**src/rtl/ps2_host_tx.sv**
```systemverilog
// ps2_host_tx: PS/2 host-to-device command transmitter driving both lines open-drain via *_oe.
// Optional macro PS2_TX_RETRY_EN: resend the latched byte once after a NACK or timeout.
module ps2_host_tx #(
  parameter int INHIBIT_CYC = 5000,
  parameter int TIMEOUT_CYC = 750000
) (
  input  logic       clk,
  input  logic       rst_n,
  input  logic       ps2_clk,
  input  logic       ps2_data,
  input  logic [7:0] tx_data,
  input  logic       tx_valid,
  output logic       tx_ready,
  output logic       ps2_clk_oe,
  output logic       ps2_data_oe,
  output logic       busy,
  output logic       tx_done,
  output logic       tx_err
);
  // state     | meaning
  // IDLE      | lines released, ready for a byte
  // INHIBIT   | hold ps2_clk low to claim the bus
  // REQ       | start bit: data low while clk still held
  // SEND      | device clocks; drive data, parity, stop on falling edges
  // ACK       | sample the device ack bit on the 11th falling edge
  // WAIT_IDLE | wait for both lines high, then report the result
  typedef enum logic [2:0] {
    S_IDLE, S_INHIBIT, S_REQ, S_SEND, S_ACK, S_WAIT_IDLE
  } state_t;

  localparam int MAX_CYC = (INHIBIT_CYC > TIMEOUT_CYC) ? INHIBIT_CYC : TIMEOUT_CYC;
  localparam int CW = $clog2(MAX_CYC + 1);
  localparam logic [CW-1:0] INH_LOAD = CW'(INHIBIT_CYC - 1);
  localparam logic [CW-1:0] TO_LOAD  = CW'(TIMEOUT_CYC - 1);

  state_t        state, state_nxt, fail_nxt;
  logic          clk_s1, clk_s2, clk_last, dat_s1, dat_s2;
  logic          fe, timed, timeout, line_idle, retry_avail;
  logic [CW-1:0] tmr;
  logic [9:0]    frame;
  logic [3:0]    n;
  logic          drive_q, ack_q;

  always_ff @(posedge clk or negedge rst_n) begin
    if (!rst_n) begin
      clk_s1   <= 1'b1;
      clk_s2   <= 1'b1;
      clk_last <= 1'b1;
      dat_s1   <= 1'b1;
      dat_s2   <= 1'b1;
    end else begin
      clk_s1   <= ps2_clk;
      clk_s2   <= clk_s1;
      clk_last <= clk_s2;
      dat_s1   <= ps2_data;
      dat_s2   <= dat_s1;
    end
  end

  assign fe        = clk_last & ~clk_s2;
  assign timed     = (state == S_SEND) || (state == S_ACK) || (state == S_WAIT_IDLE);
  assign timeout   = timed && (tmr == '0) && !fe;
  assign line_idle = clk_s2 && dat_s2;

`ifdef PS2_TX_RETRY_EN
  logic retry_q;

  always_ff @(posedge clk or negedge rst_n) begin
    if (!rst_n) begin
      retry_q <= 1'b0;
    end else if (state == S_IDLE) begin
      retry_q <= 1'b0;
    end else if (state_nxt == S_INHIBIT) begin
      retry_q <= 1'b1;
    end
  end

  assign retry_avail = !retry_q;
`else
  assign retry_avail = 1'b0;
`endif

  assign fail_nxt = retry_avail ? S_INHIBIT : S_IDLE;

  always_ff @(posedge clk or negedge rst_n) begin
    if (!rst_n) state <= S_IDLE;
    else        state <= state_nxt;
  end

  always_comb begin
    state_nxt = state;
    case (state)
      S_IDLE:      if (tx_valid) state_nxt = S_INHIBIT;
      S_INHIBIT:   if (tmr == '0) state_nxt = S_REQ;
      S_REQ:       state_nxt = S_SEND;
      S_SEND: begin
        if (timeout)               state_nxt = fail_nxt;
        else if (fe && n == 4'd9)  state_nxt = S_ACK;
      end
      S_ACK: begin
        if (timeout)  state_nxt = fail_nxt;
        else if (fe)  state_nxt = S_WAIT_IDLE;
      end
      S_WAIT_IDLE: begin
        if (timeout)        state_nxt = fail_nxt;
        else if (line_idle) state_nxt = ack_q ? S_IDLE : fail_nxt;
      end
      default:     state_nxt = S_IDLE;
    endcase
  end

  // Timeout output also masks data_oe so the line is released in the timeout cycle itself.
  always_comb begin
    tx_ready    = (state == S_IDLE);
    busy        = (state != S_IDLE);
    ps2_clk_oe  = (state == S_INHIBIT) || (state == S_REQ);
    ps2_data_oe = (state == S_REQ) || ((state == S_SEND) && drive_q && !timeout);
    tx_done     = (state == S_WAIT_IDLE) && line_idle && !timeout && ack_q;
    tx_err      = !retry_avail &&
                  (timeout || ((state == S_WAIT_IDLE) && line_idle && !ack_q));
  end

  always_ff @(posedge clk or negedge rst_n) begin
    if (!rst_n) begin
      frame   <= '0;
      n       <= '0;
      drive_q <= 1'b0;
      ack_q   <= 1'b0;
    end else begin
      if (state == S_IDLE) begin
        drive_q <= 1'b0;
        n       <= '0;
        if (tx_valid) frame <= {1'b1, ~^tx_data, tx_data};
      end
      if (state == S_REQ) begin
        drive_q <= 1'b1;
        n       <= '0;
      end
      if (state == S_SEND && fe) begin
        drive_q <= ~frame[n];
        if (n != 4'd10) n <= n + 4'd1;
      end
      if (state == S_ACK && fe) ack_q <= ~dat_s2;
    end
  end

  // Down-counter: inhibit length in INHIBIT, inter-edge timeout in the timed states.
  always_ff @(posedge clk or negedge rst_n) begin
    if (!rst_n) begin
      tmr <= '0;
    end else if (state_nxt != state) begin
      tmr <= (state_nxt == S_INHIBIT) ? INH_LOAD : TO_LOAD;
    end else if (timed && fe) begin
      tmr <= TO_LOAD;
    end else if (tmr != '0) begin
      tmr <= tmr - CW'(1);
    end
  end

endmodule

```
**config.mk**
```make
export PLATFORM = ihp-sg13g2
export DESIGN_NAME = ps2_host_tx
export DESIGN_NICKNAME = d
export VERILOG_FILES = /design/src/rtl/ps2_host_tx.sv
export SDC_FILE = /design/constraint.sdc
export NUM_CORES = 1
export LEC_CHECK = 0
export BUFFER_PORTS_ARGS = -buffer_cell sg13g2_buf_2
export CAP_MARGIN = 40
export CORE_UTILIZATION = 40
export CTS_CLUSTER_SIZE = 5
export DETAILED_ROUTE_END_ITERATION = 6
export PLACE_DENSITY = 0.64
export RECOVER_POWER = 100
export SLEW_MARGIN = 25
export SYNTH_ARGS = -nofsm -noshare
export SYNTH_HDL_FRONTEND = slang
export SYNTH_SLANG_ARGS = --single-unit
```
**constraint.sdc**
```tcl
create_clock -name clk -period 2.8 [get_ports clk]
set_input_delay 0.56 -clock clk [delete_from_list [all_inputs] [get_ports clk]]
set_output_delay 0.56 -clock clk [all_outputs]
set_load 0.05 [all_outputs]
```
==> impl_results.md, run 1 <==
- Outcome: completed
- Clock-pin slew reported for the worst setup and hold paths after clock tree synthesis: 0.04 ns
- Overall power: 1110 uW
- Die H: ~140 um
- Number of buffers added by the clock tree synthesis step: 9
- Mapped Area: roughly 4300 um^2
- Core area: roughly 11000 um^2
- Reg-to-reg slack, setup: 1.15 ns
- Nets: a little under 300
- # DRC: 0
- Synth Net Count: 261
- Iteration count of the initial detailed-routing pass: 4
- Fraction of final layout cells with drive strength greater than 1: under 10%
- Post-detailed-route count of antenna-violating nets: 0
- Dpl cells: roughly 270
- Vias in the first global route: roughly 1900
- Worst skew pair latency: ~0.23 ns
- Final cell count without fillers: about 280
- Peak ir drop on the vdd network: 2.71 mV
- Number of max-fanout violations in the final report: 0
- Count of buffers from port buffering: 18
- Total wirelength of the detailed-routed design: about 7 mm
- Drt via density: ~6.6
- Final critical delay including setup and external delays: around 2.1 ns
- Relative slew slack: 84.6%
- Vias post-DR: about 1900
- WS Path Type: reg2out
- Placed Area: about 4500 um^2
- Die Span X: ~140 um
- Setup total negative slack: 0 ns
- Hold Fails Final Rpt: 0
- Cell-by-cell listing of the critical path: or4_1, nor4_1, nand2_1, o21ai_1, a21o_1, buf_1
- CP delay by family, top: simple AND/OR/NAND/NOR gates
- CTS Root Cell: buf_4
- Synthesis Warnings: 1
- Total power per unit cell area: between 200 and 250 nW/um^2
- Site row count: 27
- Top post-synthesis cells by area: dfrbpq_1 (50%), o21ai_1 (6.9%), mux2_1 (4.6%)
- Required arrival time at the worst endpoint: about 2.2 ns
- Antenna violations before repair: 0
- Final-report max-slew violation count: 0
- Critical-path cell with the highest stage delay: or4_1
- Hold buffer count at cts: 0
- Area share of the leading cell type in the synthesized netlist: 49.6%
- Synthesized area per cell: 17.5 um^2
- Achievable clock frequency: between 400 and 500 MHz
- Setup violators final: 0
- Register area share after synthesis: between 40% and 50%
- Most common library cell in the layout ignoring fill and taps: dfrbpq_1
- Crit end category: output port
- Post-synthesis register bit count: 44
- IO Pins: 19
- Avg WL per Cell: around 24 um
- Delay contributed by the slowest stage of the critical path: just under 0.3 ns
- Leakage dissipation: between 0.3 and 0.4 uW
- Clk sinks: 44
- Cells after synthesis: 248
- H-tree levels: 3
- Dpl hpwl: roughly 5.2 mm
- Setup clock skew after layout: approximately 0.0056 ns
- Library cell occupying the most area in the post-synthesis netlist: dfrbpq_1
- Worst-margin pin slew: a little under 0.4 ns
- Leading cell types in the layout, fill and taps excluded: dfrbpq_1 (44), o21ai_1 (33), buf_1 (22)
- Antenna diode count: 0
- Buffering stage count on the worst path with inverters included: 1
- GR Util All Layers: 5.11%
- CP max FO: 6
- Classification of the worst-slack hold path: reg2reg
- First-pass GRT wire length: roughly 11 mm
- Non-Filler Cell Area, Final: between 4000 and 5000 um^2
- Initial core utilization: between 40 and 50%
- Area delta synth->final: 6.22%
- Number of buffers on the longest clock path: 2
- GRT Residual Overflow: 0
- Final worst path period share: between 70 and 80%
- Drt initial violations: 102
- Post-CTS setup buffer count: 0
- Unrepaired setup endpoints after global routing: false
- Number of maximum-capacitance violations: 0
- Critical Path Start Type: register
- Crit path DAT: around 1.5 ns
- Final Wtd Congestion: 0.462
- Total Die Area: 19400 um^2
- Number of resized instances in the post-cts repair step: 0
- Number of different library cells in the post-synthesis netlist: 35
- TritonCTS clock tree: built
- Inserted tap cell count: 0
- Pin count of the biggest net entering global routing: 9
==> state kept, by name, summed over array words and instances (netlist names) <==
register / cells
frame: 10
dat_s1: 1
clk_s2: 1
clk_last: 1
drive_q: 1
dat_s2: 1
n: 4
clk_s1: 1
state: 3
tmr: 20
ack_q: 1
==> cell usage after synthesis (all sizes together) <==
master  count
nand3b      3
xnor2       9
nand2      12
a21oi      19
or3         3
nor4        4
or4         6
and3        1
nand4       1
and2        8
dfrbpq     44
a221oi      2
nand2b      7
nor2b       9
inv         9
xor2        7
nand3      10
mux2       12
mux4        2
a21o        3
or2         8
nor2       15
o21ai      33
nor3        8
buf        10
a22oi       3
==> stage by stage <==
stage	hold slack, ns	util [%]	setup WS (ns)
after detailed placement	0.184	42.3	1.05
after global routing	0.205	43.6	0.589
after global placement	0.184	42.3	1.07
after floorplan	0.184	-	1.07
final	0.195	43.6	0.719
after CTS	0.196	43.8	0.775
==> cell type report <==
type                       instances  area (um^2)
fill                             648         5970
clock inverter                     4         21.8
inverter                           9         49.0
clock buffer                       9          131
multi-input combinational        185         2000
sequential                        44         2160
timing repair buffer              33          259
==> worst paths after layout <==
kind / startpoint / end / cells after the start
max: tmr[10] / tx_err / 6
min: dat_s1 / dat_s2 / 0
max reg2reg: n[0] / tmr[10] / 6
min reg2reg: dat_s1 / dat_s2 / 0
max in group asynchronous: rst_n / tmr[15] / 4
min in group asynchronous: rst_n / frame[7] / 1
==> logic make-up after synthesis <==
group | count (synthesis) | share of synthesized area, %
AND/OR/NAND/NOR | 95 | 20.8
AO/OA/AOI/OAI | 60 | 13.2
flip-flops | 44 | 49.6
buffers and inverters | 19 | 4.30
XOR/XNOR | 16 | 5.35
multiplexers | 14 | 6.81
==> worst register-to-register path, delay by kind of cell (launching register included) <==
| kind | cells | stage delay, ns |
|---|---|---|
| AOI/OAI and AO/OA | 2 | 0.64 |
| buffers and inverters | 1 | 0.17 |
| DFF | 1 | 0.27 |
| and+or+nand+nor | 3 | 0.47 |
==> layer usage <==
layer,routed length (um),global-route usage (%),up-vias
Metal1,-,-,977
Metal2,3560,13.1,863
Metal3,3160,8.00,24
Metal4,126,0,0
Metal5,0,0,-
==> where the power goes <==
part | internal (uW) | switching [uW]
Clock | 122 | 138
Sequential | 818 | 1.38
Combinational | 13.2 | 18.0
Note: power is estimated with default switching activity, not from simulation.
==> run 2, diff against run 1 <==
Settings changed: ABC_AREA set to 1, PLACE_DENSITY 0.64 to 0.66.
Clock period 2.8 ns to 1.9 ns, I/O delays scaled along.
==> run 2 against run 1 <==
The run now ends with setup timing unresolved. First-iteration DRC count up 6.9%. Cell count up 30%. Non-clock buffer count up 41. Hold slack better by 0.0048 ns. Utilization up 7.1 points. Clock power up 58%. Synthesized area down 2.1%. Via count up 12%. Setup slack worse by 0.77 ns. Global-route usage up 0.67 points.
==> impl_results.md, run 2 <==
- Critical Path Start Type: register
- Final worst path period share: 103%
- Dpl hpwl: roughly 5.5 mm
- Post-synthesis register bit count: 44
- Internal: around 1400 uW
- Worst skew pair latency: between 0.2 and 0.25 ns
- Worst-margin pin slew: 0.264 ns
- WS Path Type: reg2out
- Setup clock skew after layout: 0.00751 ns
- Antenna diode count: 0
- Switch share: ~14%
- Pin count of the biggest net entering global routing: 9
- Leading cell types in the layout, fill and taps excluded: buf_1 (56), inv_1 (45), dfrbpq_1 (41)
- Library cell occupying the most area in the post-synthesis netlist: dfrbpq_1
- Final critical delay including setup and external delays: roughly 2.0 ns
- CP max FO: 3
- Clock group share of total power: between 20% and 30%
- Total Die Area: ~19000 um^2
- Min setup slack post-route: -0.0518 ns
- Most common cell in the netlist: dfrbpq_1
- Most common library cell in the layout ignoring fill and taps: buf_1
- Synthesis Warnings: 1
- Vias in the first global route: about 2100
- Iteration count of the initial detailed-routing pass: 4
- Crit path DAT: around 1.6 ns
- Setup total negative slack: -0.312 ns
- Site row count: 26
- Crit end category: output port
- Number of buffers on the longest clock path: 2
- Core area: just over 10000 um^2
- Top FF cell, synth: dfrbpq_1
- # DRC: 0
- Top post-synthesis cells by area: dfrbpq_1 (51%), nand2_1 (7.0%), inv_1 (5.4%)
- Outcome: finished with violations
- Max reg flops: 20
- Required arrival time at the worst endpoint: about 1.5 ns
- Post-detailed-route count of antenna-violating nets: 0
- Number of maximum-capacitance violations: 0
- Drt initial violations: roughly 110
- Area delta synth->final: 20.5%
- Hold Fails Final Rpt: 0
- Number of different library cells in the post-synthesis netlist: 24
- Peak ir drop on the vdd network: between 3 and 4 mV
- Drt via density: between 5 and 6
- Clk sinks: 44
- Total wirelength of the detailed-routed design: roughly 7.7 mm
- Achievable clock frequency: 512 MHz
- Number of buffers added by the clock tree synthesis step: 9
- Register with the most flip-flops: tmr
- Synth Net Count: about 300
- Unrepaired setup endpoints after global routing: true
- Most common library cells after synthesis: dfrbpq_1 (44), inv_1 (42), nand2_1 (41), nor2_1 (30)
- Leakage dissipation: between 0.3 and 0.4 uW
- Regs by FF count: tmr (20), frame (10), n (4)
- Failing checks: setup timing
- Mapped Area: 4250 um^2
- Combinational fraction of design power: ~2.5%
- Cells after synthesis: 282
- Relative slew slack: about 89%
- Die Span X: about 140 um
- Register area share after synthesis: between 50% and 60%
- Relative contribution of sequential cells to total power: a little over 70%
- Die H: 138 um
- Setup violators final: 11
- H-tree levels: 3
- Overall power: approximately 1700 uW
- Fraction of final layout cells with drive strength greater than 1: roughly 17%
- Number of max-fanout violations in the final report: 0
- Hold buffer count at cts: 0
- GR Util All Layers: between 5 and 6%
- P_sw: roughly 240 uW
- Count of buffers from port buffering: 18
- Total power per unit cell area: approximately 320 nW/um^2
- Antenna violations before repair: 0
- Avg WL per Cell: just over 20 um
- CTS Root Cell: buf_4
- Clock-pin slew reported for the worst setup and hold paths after clock tree synthesis: 0.04 ns
- Synthesized area per cell: approximately 15 um^2
- Area share of the leading cell type in the synthesized netlist: 50.7%
- Nets: 377
- TritonCTS clock tree: built
- IO Pins: 19
- Final Wtd Congestion: around 0.47
- Classification of the worst-slack hold path: reg2reg
- First-pass GRT wire length: 12.6 mm
- GRT Residual Overflow: 0
- Inserted tap cell count: 0
- Final-report max-slew violation count: 0
- Initial core utilization: a little over two fifths
- Vias post-DR: around 2100
run 2: repair_timing:
item	CTS	global route
endpoints found under the hold margin	0	0
endpoints found under the setup margin	9	23
setup buffers	25	11
pin swaps	1	10
gates resized for setup	8	20
run 2: cells by family after synthesis:
group,count (synthesis),synth area share [%]
muxes,9,3.84
xor gates and xnor gates,14,4.78
DFF,44,50.7
and+or+nand+nor,131,25.9
AOI/OAI and AO/OA,39,8.53
buffers and inverters,45,6.27
run 2: cell type report:
type / instances / area (um^2)
flip-flops and latches: 44 / 2160
inverters: 42 / 230
clock buffers: 12 / 152
fillers: 613 / 4970
clock inverters: 4 / 21.8
multi-input cells: 193 / 1920
repair buffers: 74 / 635
run 2: worst max-delay path, cell delays in order (launching register included):
cell and delay, ns:
dfrbpq_2 0.19, nor2_2 0.08, nand2_2 0.08, nor2_2 0.09, nand3_1 0.11, nor3_2 0.10, nand3_1 0.14, nor3_2 0.11
nand3_1 0.13, buf_1 0.11, o21ai_1 0.05, buf_4 0.16
run 2: metrics by stage:
step | hold WS [ns] | std cells | setup WS (ns) | instance area [um^2] | utilization (%)
global placement | 0.184 | 321 | 0.0332 | 4580 | 45.3
CTS | 0.203 | 362 | -0.0464 | 4980 | 49.3
global route | 0.209 | 369 | -0.213 | 5120 | 50.7
floorplan | 0.184 | 282 | -0.0172 | 4260 | -
finish | 0.200 | 369 | -0.0518 | 5120 | 50.7
detailed placement | 0.184 | 321 | -0.00985 | 4580 | 45.3
run 2: power groups by stage:
stage	clock, uW	combinational, uW	sequential, uW
after detailed placement	0	41.8	1220
after CTS	424	42.2	1200
final	412	40.6	1200
after floorplan	0	14.3	1220
after global placement	0	40.3	1220
after global routing	461	45.2	1200
run 2: final timing paths:
check                           slack [ns]    from       to  depth (start not counted)
worst min-delay path                  0.20  dat_s1   dat_s2                          0
worst max register to register       -0.04  tmr[0]   tmr[9]                         18
min in group asynchronous             0.44   rst_n   clk_s1                          1
worst min register to register        0.20  dat_s1   dat_s2                          0
max in group asynchronous             0.92   rst_n  tmr[14]                          3
worst max-delay path                 -0.05  tmr[0]   tx_err                         11
run 2: routing by layer:
metal	part of all wire (%)	GRT usage, %	wire, um
Metal4	3.6	0.195	274
Metal5	0	0	0
Metal3	38	8.45	2950
Metal2	58	15.4	4440
==> run 3, diff against run 2 <==
Settings changed: RECOVER_POWER 100 to unset.
==> run 3 against run 2 <==
The run still ends with setup timing unresolved. Cell count stayed put. Via count barely moved. Utilization about the same. Count of clock-buffer cells in the layout is the same. Sequential share of layout area barely moved. Power about the same. Routed wire length about the same. Global-route usage did not move. First-iteration DRC count rose by 2.8%. Sequential power hardly changed. Setup slack about the same.
==> impl_results.md, run 3 (synthesized netlist as in run 2, its figures left out) <==
- Die H: between 100 and 150 um
- Antenna violations before repair: 0
- Clock-pin slew reported for the worst setup and hold paths after clock tree synthesis: around 0.040 ns
- Iteration count of the initial detailed-routing pass: 4
- Unrepaired setup endpoints after global routing: true
- TritonCTS clock tree: built
- Number of max-fanout violations in the final report: 0
- Count of buffers from port buffering: 18
- Number of buffers added by the clock tree synthesis step: 9
- Number of maximum-capacitance violations: 0
- Final-report max-slew violation count: 0
- GRT Residual Overflow: 0
- First-pass GRT wire length: 12.6 mm
- Cell count of the worst reg-to-reg path: 18
- Initial core utilization: between 40% and 50%
- Hold Crit Endpoint: dat_s2
- Critical Path Start Type: register
- CTS Root Cell: buf_4
- Fraction of final layout cells with drive strength greater than 1: about 18%
- # DRC: 0
- Drt via density: roughly 5.7
- Reg2reg start: tmr[0]
- Total wirelength of the detailed-routed design: 7.67 mm
- Most common library cell in the layout ignoring fill and taps: buf_1
- WS Path Type: reg2out
- Min setup slack post-route: -0.0518 ns
- Die Span X: approximately 140 um
- Final worst path period share: 103%
- Classification of the worst-slack hold path: reg2reg
- Leading cell types in the layout, fill and taps excluded: buf_1 (54), inv_1 (45), dfrbpq_1 (41)
- Setup violators final: 11
- GR Util All Layers: approximately 5.8%
- Regs by FF count: tmr (20), frame (10), n (4)
- Nets: roughly 380
- Worst skew pair latency: between 0.2 and 0.25 ns
- HP Start: dat_s1
- H-tree levels: 3
- Peak ir drop on the vdd network: between 3 and 4 mV
- Relative slew slack: 89.6%
- Worst reg2reg endpoint: tmr[9]
- Post-detailed-route count of antenna-violating nets: 0
- Placed Area: 4580 um^2
- Total power per unit cell area: 323 nW/um^2
- Pin count of the biggest net entering global routing: 9
- Reg-to-reg slack, setup: -0.05 ns
- Register with the most flip-flops: tmr
- Worst-margin pin slew: approximately 0.26 ns
- Routed Metal4 length: 294 um
- Failing checks: setup timing
- Final Wtd Congestion: 0.471
- CP max FO: 3
- Antenna diode count: 0
- Setup clock skew after layout: between 0.007 and 0.008 ns
- Crit end category: output port
- Achievable clock frequency: around 510 MHz
- Crit path DAT: about 1.6 ns
- Site row count: 26
- Layout filler cell count: about 610
- Routed Metal3 length: approximately 3 mm
- Total Die Area: 19100 um^2
- Core area: about 10000 um^2
- Outcome: finished with violations
- Vias post-DR: ~2100
- Final critical delay including setup and external delays: 1.95 ns
- Number of buffers on the longest clock path: 2
- Dpl hpwl: 5.46 mm
- Avg WL per Cell: 20.8 um
- Area delta synth->final: 20.6%
- Inserted tap cell count: 0
- Leakage dissipation: about 0.33 uW
- Overall power: approximately 1700 uW
- Clk sinks: 44
- Routed length on Metal2: 4.43 mm
- IO Pins: 19
- Hold Fails Final Rpt: 0
- Non-Filler Cell Area, Final: 5130 um^2
- Drt initial violations: about 110
- Max reg flops: 20
- Vias in the first global route: approximately 2100
- Hold depth: 0
- Required arrival time at the worst endpoint: around 1.5 ns
run 3: worst max-delay path: stages (launching register included):
cell	delay, ns
dfrbpq_2	0.19
nor2_2	0.08
nand2_2	0.08
nor2_2	0.09
nand3_1	0.11
nor3_2	0.10
nand3_1	0.14
nor3_2	0.11
nand3_1	0.13
buf_1	0.11
o21ai_1	0.05
buf_4	0.16
run 3: worst max-delay path by stage:
| stage | startpoint | end | slack [ns] | cells after the start |
|---|---|---|---|---|
| floorplan | tmr[0] | tmr[13] | -0.02 | 17 |
| global placement | tmr[0] | tmr[14] | 0.03 | 14 |
| detailed placement | tmr[0] | tmr[17] | -0.01 | 14 |
| CTS | tmr[0] | ps2_data_oe | -0.05 | 10 |
| global route | tmr[3] | tmr[3] | -0.21 | 17 |
| finish | tmr[0] | tx_err | -0.05 | 11 |
run 3: metal layers:
| metal | share of wire [%] | global-route usage [%] |
|---|---|---|
| Metal5 | 0 | 0 |
| Metal2 | 58 | 15.4 |
| Metal3 | 38 | 8.45 |
| Metal4 | 3.8 | 0.195 |
run 3: power breakdown:
part	switching [uW]	internal, uW
combinational	24.1	16.9
sequential	1.02	1200
clock	213	198
total	239	1420
run 3: metrics by stage:
stage               hold WS [ns]  std cells  TNS, ns  util (%)  setup WS, ns
floorplan                  0.184        282  -0.0761         -       -0.0172
global placement           0.184        321        0      45.3        0.0332
detailed placement         0.184        321  -0.0230      45.3      -0.00985
CTS                        0.203        362  -0.0971      49.3       -0.0464
global route               0.209        369    -3.70      50.8        -0.213
finish                     0.200        369   -0.325      50.8       -0.0518
run 3: timing repair:
action / in CTS / in global routing
setup endpoints to repair: 9 / 23
pin swaps: 1 / 10
resized for setup: 8 / 20
hold buffers: 0 / 0
setup buffers: 25 / 11
run 3: area by class of cell:
cell class,count,area (um^2),share of cell area (%)
clock buffers,12,152,2.97
repair buffers,74,639,12.5
inverters,42,230,4.50
clock inverters,4,21.8,0.425
multi-input cells,193,1920,37.5
flip-flops and latches,44,2160,42.2
